==> config.mk <==
export PLATFORM = ihp-sg13g2
export DESIGN_NAME = bgr_startup_ctrl
export DESIGN_NICKNAME = d
export VERILOG_FILES = /design/src/rtl/bgr_ctrl_pkg.sv /design/src/rtl/bgr_sync2.sv /design/src/rtl/bgr_startup_ctrl.sv
export SDC_FILE = /design/constraint.sdc
export NUM_CORES = 1
export LEC_CHECK = 0
export ABC_AREA = 1
export BUFFER_PORTS_ARGS = -buffer_cell sg13g2_buf_1
export CAP_MARGIN = 10
export CORE_MARGIN = 20
export CORE_UTILIZATION = 55
export DETAILED_ROUTE_END_ITERATION = 10
export HOLD_SLACK_MARGIN = 0.03
export PLACE_DENSITY = 0.76
export SYNTH_ARGS = -nofsm -noshare
export SYNTH_HDL_FRONTEND = slang
export SYNTH_SLANG_ARGS = --single-unit
==> constraint.sdc <==
create_clock -name clk -period 1.9 [get_ports clk]
set_input_delay 0.19 -clock clk [delete_from_list [all_inputs] [get_ports clk]]
set_output_delay 0.19 -clock clk [all_outputs]
set_load 0.02 [all_outputs]
==> src/rtl/bgr_ctrl_pkg.sv <==
// Shared types for the bandgap start-up sequencer: FSM state encoding and
// the retry counter width.
package bgr_ctrl_pkg;

  localparam int unsigned RETRY_W = 3;

  typedef enum logic [2:0] {
    IDLE   = 3'd0,
    KICK   = 3'd1,
    SETTLE = 3'd2,
    CHECK  = 3'd3,
    READY  = 3'd4,
    RETRY  = 3'd5,
    FAULT  = 3'd6
  } bgr_state_t;

endpackage

==> src/rtl/bgr_sync2.sv <==
// Two-flop synchronizer for the asynchronous vbg window comparator flag.
module bgr_sync2 (
  input  logic clk,
  input  logic rst_n,
  input  logic d,
  output logic q
);

  logic meta;

  always_ff @(posedge clk or negedge rst_n) begin
    if (!rst_n) begin
      meta <= 1'b0;
      q    <= 1'b0;
    end else begin
      meta <= d;
      q    <= meta;
    end
  end

endmodule

==> src/rtl/bgr_startup_ctrl.sv <==
// Bandgap start-up sequencer: kicks porst, waits for settling, qualifies the
// synchronized vbg_ok flag, re-kicks a bounded number of times, then faults.
module bgr_startup_ctrl
  import bgr_ctrl_pkg::*;
#(
  parameter int unsigned KICK_CYCLES   = 16,
  parameter int unsigned SETTLE_CYCLES = 1024,
  parameter int unsigned OK_CYCLES     = 8,
  parameter int unsigned MAX_RETRY     = 3,
  parameter int unsigned CNT_W         = 12
) (
  input  logic               clk,
  input  logic               rst_n,
  input  logic               en,
  input  logic               vbg_ok,
  output logic               porst,
  output logic               bgr_ready,
  output logic               fault,
  output logic [RETRY_W-1:0] retry_cnt,
  output logic [2:0]         state_o
);

  localparam logic [CNT_W-1:0]   KICK_LD   = CNT_W'(KICK_CYCLES - 1);
  localparam logic [CNT_W-1:0]   SETTLE_LD = CNT_W'(SETTLE_CYCLES - 1);
  localparam logic [CNT_W-1:0]   OK_MAX    = CNT_W'(OK_CYCLES);
  localparam logic [RETRY_W-1:0] RETRY_MAX = RETRY_W'(MAX_RETRY);

  bgr_state_t         state_q, state_d;
  logic [CNT_W-1:0]   timer_q, timer_d;
  logic [CNT_W-1:0]   okc_q, okc_d, okc_inc;
  logic [RETRY_W-1:0] retry_d;
  logic               ok_s;

  bgr_sync2 u_sync (
    .clk   (clk),
    .rst_n (rst_n),
    .d     (vbg_ok),
    .q     (ok_s)
  );

  assign okc_inc = (okc_q == OK_MAX) ? okc_q : okc_q + 1'b1;
  assign state_o = state_q;

  always_comb begin
    state_d = state_q;
    timer_d = (timer_q != '0) ? timer_q - 1'b1 : timer_q;
    okc_d   = okc_q;
    retry_d = retry_cnt;
    case (state_q)
      IDLE: begin
        if (en) begin
          state_d = KICK;
          timer_d = KICK_LD;
          okc_d   = '0;
          retry_d = '0;
        end
      end
      KICK: begin
        if (timer_q == '0) begin
          state_d = SETTLE;
          timer_d = SETTLE_LD;
        end
      end
      SETTLE: begin
        // The timer is reused as the CHECK qualification window.
        if (timer_q == '0) begin
          state_d = CHECK;
          timer_d = SETTLE_LD;
          okc_d   = '0;
        end
      end
      CHECK: begin
        okc_d = ok_s ? okc_inc : '0;
        if (ok_s && okc_inc == OK_MAX) begin
          state_d = READY;
          okc_d   = '0;
        end else if (timer_q == '0) begin
          state_d = RETRY;
        end
      end
      READY: begin
        okc_d = !ok_s ? okc_inc : '0;
        if (!ok_s && okc_inc == OK_MAX) begin
          state_d = RETRY;
          okc_d   = '0;
        end
      end
      RETRY: begin
        if (retry_cnt == RETRY_MAX) begin
          state_d = FAULT;
        end else begin
          state_d = KICK;
          timer_d = KICK_LD;
          retry_d = retry_cnt + 1'b1;
        end
      end
      FAULT: ;
      default: state_d = IDLE;
    endcase
    if (!en) begin
      state_d = IDLE;
      timer_d = '0;
      okc_d   = '0;
      retry_d = '0;
    end
  end

  always_ff @(posedge clk or negedge rst_n) begin
    if (!rst_n) begin
      state_q   <= IDLE;
      timer_q   <= '0;
      okc_q     <= '0;
      retry_cnt <= '0;
      porst     <= 1'b0;
      bgr_ready <= 1'b0;
      fault     <= 1'b0;
    end else begin
      state_q   <= state_d;
      timer_q   <= timer_d;
      okc_q     <= okc_d;
      retry_cnt <= retry_d;
      porst     <= (state_d == KICK);
      bgr_ready <= (state_d == READY);
      fault     <= (state_d == FAULT);
    end
  end

endmodule

# After elaboration in Yosys (flattened, before gate mapping)
# Index checks and enable logic that the tools add are counted.
totals:
  regBits: 35
  out_inout_bits: 9
classes:
  add_sub_neg: 3
  n_eq_ne: 16
  muxes: 24
  reduce_logical: 9
ops:
  columns: ["operator", "n"]
  rows:
  - ["two-way mux 12 bit", 11]
  - ["one-hot mux 12 bit (4 select lines)", 1]
  - ["one-hot mux 12 bit (3 select lines)", 1]
  - ["two-way mux 3 bit", 9]
  - ["== test 12 x 4 -> 1 bit (second input constant)", 2]
  - ["one-hot mux 3 bit (7 select lines)", 1]
  - ["== test 3 bit (second input constant)", 5]
  - ["adder 12 x 1 -> 12 bit (second input constant)", 1]
  - ["zero test 12 bit", 1]
  - ["nonzero test 12 bit", 1]
  - ["subtractor 12 x 1 -> 12 bit (second input constant)", 1]
  - ["== test 3 x 2 -> 1 bit (second input constant)", 3]
  - ["== test 3 x 1 -> 1 bit (second input constant)", 2]
  - ["inequality test 3 bit (second input constant)", 2]
  - ["one-hot mux 3 bit (2 select lines)", 1]
  - ["inequality test 5 x 1 -> 1 bit (second input constant)", 1]
  - ["AND reduction 2 bit", 2]
  - ["adder 3 x 1 -> 3 bit (second input constant)", 1]
  - ["zero test 3 bit", 1]
  - ["inequality test 3 x 1 -> 1 bit (second input constant)", 1]
  - ["logical AND 1 bit", 2]
  - ["OR reduction 2 bit", 1]
  - ["zero test 1 bit", 1]

# Depth between registers and ports, before layout
# Gate-level depths: netlist of run 1.
logic_depth:
  depth_word: 8
  depth_mapped: 18
  depth_no_buf: 18

# Cells and area by module
# Synthesis of run 1 repeated with hierarchy kept, for this count alone.
hier_totals:
  hier_cells: 252
  area_unflattened_um2: 3563.4
modules_own_cells:
  columns: ["mod", "n_inst", "cells_per_inst", "area_each_um2", "seq_area_each_um2"]
  rows:
  - ["bgr_startup_ctrl", 1, 250, 3465.5, 1616.6]
  - ["bgr_sync2", 1, 2, 98.0, 98.0]

# Worst setup path before layout of run 1
# OpenSTA, ideal clock, no wires.
synth_timing:
  path_kind: "reg-to-reg"
  startpoint: "register okc_q[0]"
  endpoint: "register bgr_ready"
  t_arrival_ps: 1338
  required_ps: 1779
  slack_ps: 441
  path_stages_with_launch: 13
  path_buffers: 0
  period_less_slack_ps: 1459
  path_cell_list: "dfrbpq_1 -> nand3_1 -> nor3_2 -> nand4_1 -> xnor2_1 -> nor2_1 -> nand2_1 -> nor2_1 -> nand3_1 -> nand2_1 -> nor2b_1 -> nand2_1 -> nor2_1"
synth_via:
  elab_chain_cells: 8
  elab_cells_between_ends: 11
synth_lines:
  columns: ["item", "line", "source"]
  rows:
  - ["from (decl)", "bgr_startup_ctrl.sv:30", "logic [CNT_W-1:0] okc_q, okc_d, okc_inc;"]
  - ["from (signal assigned)", "bgr_startup_ctrl.sv:120", "okc_q <= okc_d;"]
  - ["adder 12 x 1 -> 12 bit / == test 12 x 4 -> 1 bit (equally long branches)", "bgr_startup_ctrl.sv:41", "assign okc_inc = (okc_q == OK_MAX) ? okc_q : okc_q + 1'b1;"]
  - ["two-way mux 12 bit *", "bgr_startup_ctrl.sv:41", null]
  - ["== test 12 x 4 -> 1 bit *", "bgr_startup_ctrl.sv:74, bgr_startup_ctrl.sv:83", null]
  - ["logical AND 1 bit (on tied branches)", "bgr_startup_ctrl.sv:83, bgr_startup_ctrl.sv:74", null]
  - ["two-way mux 3 bit (on tied branches)", "bgr_startup_ctrl.sv:83, bgr_startup_ctrl.sv:74", null]
  - ["one-hot mux 3 bit (7 select lines) *", "bgr_startup_ctrl.sv:49", "case (state_q)"]
  - ["two-way mux 3 bit *", "bgr_startup_ctrl.sv:100", "if (!en) begin"]
  - ["== test 3 bit *", "bgr_startup_ctrl.sv:123", "bgr_ready <= (state_d == READY);"]
  - ["to (signal assigned)", "bgr_startup_ctrl.sv:123", null]
  - ["to (decl)", "bgr_startup_ctrl.sv:17", "output logic bgr_ready,"]
# Mark *: on every way between the ends. The rest lies on a longest branch, timed or not.
# A chain may end at the register's enable or synchronous reset.

# Worst setup path after layout of run 1
# Ends and elaborated chain as after synthesis.

==> results of run 1 <==
[sequential cells by signal, summed over array words and instances, names as in the netlist]
signal	count
okc_q	12
bgr_ready	1
state_o	3
fault	1
porst	1
timer_q	12
u_sync.q	1
u_sync.meta	1
retry_cnt	3
[stage by stage]
| step | power [mW] | instances | instance area, µm² | util [%] |
|---|---|---|---|---|
| after floorplan | 1.47 | 241 | 3450 | - |
| after global placement | 1.56 | 257 | 3570 | 59.9 |
| after detailed placement | 1.57 | 257 | 3570 | 59.9 |
| after CTS | 1.92 | 271 | 3720 | 62.6 |
| after global routing | 2.02 | 276 | 3770 | 63.4 |
| final | 1.91 | 276 | 3770 | 63.4 |
[layer usage]
layer   vias up  share of wire, %  GRT usage (%)
Metal1      868                 -              -
Metal2      696                53           13.6
Metal3       16                47           9.35
Metal4        0              0.84              0
Metal5        -                 0              0
[power breakdown]
group	internal (mW)	switching [mW]
combinational	0.132	0.266
sequential	1.12	0.0444
clock	0.181	0.173
[worst max-delay path: cells and delay by family (launching register included)]
| kind | cells | cell delay [ps] |
|---|---|---|
| XOR/XNOR | 1 | 190 |
| flip-flops | 1 | 220 |
| AND/OR/NAND/NOR | 10 | 1110 |
| buffers and inverters | 1 | 100 |
[layout make-up]
cell class / count / area share, %
repair buffers: 23 / 4.71
multi-input cells: 171 / 40.5
clock buffers: 9 / 3.46
clock inverters: 5 / 0.722
flip-flops and latches: 35 / 45.6
inverters: 33 / 5.00
[cells in the final DEF, fill, tap and decap left out, types with 2 or more instances in the layout]
cell type  netlist  routed
dfrbpq_1        35      33
dfrbpq_2         0       2
nor3_1           4       4
a21oi_1         17      17
nor2_1          24      24
nor2b_1          6       6
nand2b_1         3       3
nor2_2           3       3
xor2_1           2       2
nand3_1         12      12
nand4_1          2       2
buf_4            0       9
xnor2_1          7       7
buf_1            2      21
o21ai_1         22      22
nand2_2          3       3
inv_1           30      35
inv_2            2       2
nor3_2           5       5
nand2_1         55      55
[how the worst min path moves through the flow]
stage                     depth (start not counted)           to   startpoint
after floorplan                                   0     u_sync.q  u_sync.meta
after global placement                            0     u_sync.q  u_sync.meta
after detailed placement                          0     u_sync.q  u_sync.meta
after CTS                                         1  u_sync.meta       vbg_ok
after global routing                              0     u_sync.q  u_sync.meta
final                                             0     u_sync.q  u_sync.meta
[cell families after synthesis]
logic type / Yosys count / synth area share [%]
and+or+nand+nor: 120 / 29.2
AOI/OAI and AO/OA: 42 / 11.4
DFF: 35 / 49.7
buffers and inverters: 35 / 5.89
xor gates and xnor gates: 9 / 3.79
[what timing repair did]
item,in CTS,in global routing
endpoints found under the setup margin,0,3
setup buffers,0,4
endpoints found under the hold margin,0,1
hold buffers,0,1
gates resized for setup,0,2
==> run_results.csv, run 1 <==
group,metric,value,unit
pwr,peakVddDrop,0.00389,V
final_layout,multi_input_area,1530,µm²
synth,synth_cell_types,25,
setup_path,critPathRequiredTime,2000,ps
synth,synthTopCellsByArea,"dfrbpq_1, nand2_1, o21ai_1",
setup_path,r2r-end,"bgr_ready",
detailed_routing,ant_nets,0,
synth,syn_nets,245,
global_routing,grt_max_degree,9,
place,gp_congestion,0.474,
sta,drv_fanout,0,
synth,netlist_area,3450,µm²
synth,synth_common_cells,"nand2_1, dfrbpq_1, inv_1",
setup_path,endpoint_kind,"flop",
sta,hold_viol,0,
sta,max_freq,0.578,GHz
detailed_routing,wl_metal4,43,µm
setup_path,r2r.worst_path.cells,12,
floorplan,io_pins,13,
final_layout,final_nets,277,
detailed_routing,wl_per_cell,18.6,µm
floorplan,core_area,5950,µm²
sta,setup_tns,0,ps
pwr,p_leak,149,nW
global_routing,grt_pass1_vias,1633,
clock_tree,cts.sinks,35,
pwr,power.density,507,nW/µm²
sta,hold_slack,196,ps
final_layout,antenna_cells,0,
sta,worst_slack,168,ps
detailed_routing,drtPass1Iterations,4,
setup_path,critPathMaxFanout,5,
synth,synth_top_flop_cell,"dfrbpq_1",
global_routing,grt.total_usage,5.61,%
synth,synth_top_area_share,49.7,%
clock_tree,tritoncts,"built",
final_layout,fill_cells,330,
job,maxCapViolCount,0,
sta,finalMaxSlewViolations,0,
setup_path,crit_start,"okc_q[0]",
sta,worstMarginPinSlew,268,ps
global_routing,grt-ovfl-total,0,
place,dp_hpwl,3.83,mm
sta,rsz0062_at_grt,"no",
global_routing,grt_pass1_wl,8.91,mm
floorplan,rows,20,
floorplan,fp.dieW,119,µm
detailed_routing,vias_per_cell,5.72,
floorplan,tap_cells,0,
worst_hold_path,hold_path_class,"flop to flop",
detailed_routing,wl_metal3,2.38,mm
final_layout,regArea,1720,µm²
status,run_status,"completed",
setup_path,cp.arrival,1830,ps
sta,period_needed,1730,ps
final_layout,drive_gt1_share,10.1,%
detailed_routing,via_count,1580,
place,io_buffers,12,
floorplan,die_h,119,µm
clock_tree,htree_levels,3,
synth,seq_area_frac_synth,49.7,%
setup_path,path_class,"flop to flop",
detailed_routing,route.final.wire_length,5.12,mm
clock_tree,numCtsBuffers,9,
synth,yosysTopAreaCell,"dfrbpq_1",
sta,finalSetupViolCount,0,
place,dpl_worst_slack,172,ps
setup_path,r2r_slack,170,ps
synth,synthCells,241,
setup_path,cp_cell_sequence,"nand2_1 -> nor3_2 -> nand3_1 -> nor3_2 -> buf_1 -> nand4_1 -> xnor2_1 -> nand3_1 -> nand2_1 -> nor2b_1 -> nand2_1 -> nor2_1",
detailed_routing,route.detailed.drc,0,
synth,yosys_warnings,1,
setup_path,slowest_delay,220,ps
clock_tree,clock_path_buffers,2,
setup_path,reg2reg_from,"okc_q[0]",
setup_path,start_kind,"flop",
detailed_routing,wl_metal2,2.70,mm
global_routing,antenna_found_initial,0,
sta,period_share,91.1,%
sta,clock_skew,4.47,ps
synth,synthMostInstantiatedCell,"nand2_1",
synth,avgSynthCellArea,14.3,µm²
setup_path,crit_path_end,"bgr_ready",
clock_tree,cts_root_buffer,"buf_4",
final_layout,area_growth,9.42,%
detailed_routing,drt_iter0_markers,78,
setup_path,critPathSlowestCell,"dfrbpq_2",
sta,relSlewSlack,89.3,%
clock_tree,clk_pin_slew,40,ps
synth,synth-seq-cells,35,
floorplan,die-area,14200,µm²
setup_path,crit_top_cell,"nand2_1",
floorplan,start_util,57.9,%
clock_tree,insertion_delay,220,ps
Note: power is estimated with default switching activity, not from simulation.
==> run 2, diff against run 1 <==
CORE_MARGIN = not set   (was 20)
REMOVE_ABC_BUFFERS = 1   (was not set)
==> run 2 against run 1 <==
- register-to-register slack improved by 20 ps
- first-iteration DRC count decreased by 5.1%
- wire length decreased by 2.0%
- core utilization decreased by 0.091 points
- sequential power about the same
- count of clock-buffer cells in the layout unchanged
- hold slack about the same
- power decreased by 0.51%
- clock power decreased by 2%
- combinational power about the same
- non-clock buffer count decreased by 1
- global-route usage increased by 0.24 points
==> run_results.csv, run 2 (same netlist as run 1, synthesis figures left out) <==
group,metric,value,unit
pwr,p_comb_share,20.8,%
sta,max_freq,0.583,GHz
floorplan,die_h,114,µm
final_layout,final_nets,276,
clock_tree,tritoncts,"built",
global_routing,grtUsagemetal3,9.27,%
pwr,p_leak,152,nW
final_layout,multi_input_area,1530,µm²
sta,finalMaxSlewViolations,0,
clock_tree,clk_pin_slew,40,ps
clock_tree,numCtsBuffers,9,
sta,drv_fanout,0,
global_routing,grt-busiest-layer,"Metal2",
setup_path,crit_family,"simple AND/OR/NAND/NOR gates",
sta,finalSetupViolCount,0,
sta,worstMarginPinSlew,256,ps
setup_path,cp_cell_sequence,"inv_1 -> nor3_2 -> nand3_1 -> nor3_2 -> nand3_1 -> xnor2_1 -> nor2_2 -> nand3_1 -> nand2_1 -> nor2b_1 -> nand2_1 -> nor2_1",
floorplan,tap_cells,0,
clock_tree,cts.sinks,35,
detailed_routing,wl_per_cell,18.2,µm
final_layout,reg.largest.list,"okc_q (12), timer_q (12)",
detailed_routing,route.detailed.drc,0,
global_routing,use_metal2,14.8,%
global_routing,antenna_found_initial,0,
sta,hold_viol,0,
final_layout,fill_cells,310,
sta,relSlewSlack,89.8,%
floorplan,start_util,57.9,%
detailed_routing,route.final.wire_length,5.02,mm
global_routing,grt_pass1_wl,8.39,mm
status,run_status,"completed",
detailed_routing,vias_per_cell,5.83,
floorplan,fp.dieW,114,µm
final_layout,drive_gt1_share,10.2,%
final_layout,antenna_cells,0,
job,maxCapViolCount,0,
final_layout,stdcell_count,275,
worst_hold_path,hold_path_class,"flop to flop",
detailed_routing,ant_nets,0,
sta,period_share,90.3,%
setup_path,crit_top_cell,"nand3_1",
pwr,power.share.sequential,61.0,%
clock_tree,clock_path_buffers,2,
setup_path,slowest_delay,210,ps
setup_path,path_class,"flop to flop",
sta,period_needed,1720,ps
place,dpl_worst_slack,200,ps
pwr,switching_share,24.9,%
setup_path,start_kind,"flop",
global_routing,metal4_usage,0,%
final_layout,area_growth,9.26,%
final_layout,regArea,1720,µm²
pwr,power.density,505,nW/µm²
sta,clock_skew,6.48,ps
global_routing,grt_pass1_vias,1554,
detailed_routing,drtPass1Iterations,4,
sta,setup_tns,0,ps
sta,worst_slack,184,ps
clock_tree,htree_levels,3,
global_routing,grt.total_usage,5.86,%
setup_path,cp.arrival,1810,ps
global_routing,grt-ovfl-total,0,
pwr,intPower,1.43,mW
final_layout,final_common_cell,"nand2_1",
pwr,switchingPower,0.474,mW
detailed_routing,via_count,1602,
floorplan,die-area,13000,µm²
place,io_buffers,12,
setup_path,critPathSlowestCell,"dfrbpq_1",
setup_path,endpoint_kind,"flop",
place,dp_hpwl,3.74,mm
floorplan,rows,20,
setup_path,critPathRequiredTime,1990,ps
pwr,pwr-share-clk,18.2,%
final_layout,most-common-layout-cells,"nand2_1, inv_1, dfrbpq_1, nor2_1, o21ai_1",
pwr,peakVddDrop,0.00369,V
place,gp_congestion,0.493,
place,place_inst,257,
floorplan,core_area,5950,µm²
clock_tree,insertion_delay,220,ps
setup_path,critPathMaxFanout,4,
detailed_routing,drt_iter0_markers,74,
floorplan,io_pins,13,
clock_tree,cts_root_buffer,"buf_4",
setup_path,crit_buf_inv,1,
global_routing,grt_max_degree,9,
==> run 2: area by class of cell <==
class,instances,area share [%]
inverters,33,5.01
flip-flops and latches,35,45.6
clock buffers,9,3.47
clock inverters,5,0.723
repair buffers,22,4.48
multi-input cells,171,40.7
==> run 2: final timing paths <==
| kind | from | end | slack [ps] | cells past startpoint |
|---|---|---|---|---|
| setup / recovery | okc_q[2] | bgr_ready | 180 | 12 |
| hold / removal | u_sync.meta | u_sync.q | 200 | 0 |
| setup reg to reg | okc_q[2] | bgr_ready | 180 | 12 |
| hold reg to reg | u_sync.meta | u_sync.q | 200 | 0 |
| max in group asynchronous | rst_n | okc_q[9] | 1100 | 3 |
| min in group asynchronous | rst_n | timer_q[11] | 270 | 1 |
==> run 2: power by group through the flow <==
stage               combinational (mW)  sequential [mW]  clock, mW
floorplan                        0.285             1.18          0
global placement                 0.387             1.17          0
detailed placement               0.392             1.17          0
CTS                              0.396             1.16      0.360
global route                     0.450             1.17      0.388
finish                           0.395             1.16      0.347
==> run 2: stage by stage <==
stage | hold WS, ps | util [%] | area [µm²] | total power [mW]
3_5_place_dp | 186 | 59.9 | 3560 | 1.56
6_report | 195 | 63.3 | 3770 | 1.90
2_1_floorplan | 184 | - | 3430 | 1.46
3_3_place_gp | 185 | 59.9 | 3560 | 1.56
4_1_cts | 38.9 | 62.5 | 3720 | 1.92
5_1_grt | 199 | 63.3 | 3770 | 2.01
==> run 2: routing by layer <==
metal   vias up  wire (µm)
Metal2      701       2570
Metal3       33       2270
Metal5        -          7
Metal1      866          -
Metal4        2        177
==> run 2: what timing repair did <==
item | in CTS | in global routing
resized for setup | 0 | 3
setup buffers | 0 | 3
hold buffers | 0 | 1
endpoints found under the setup margin | 0 | 3
endpoints found under the hold margin | 0 | 1
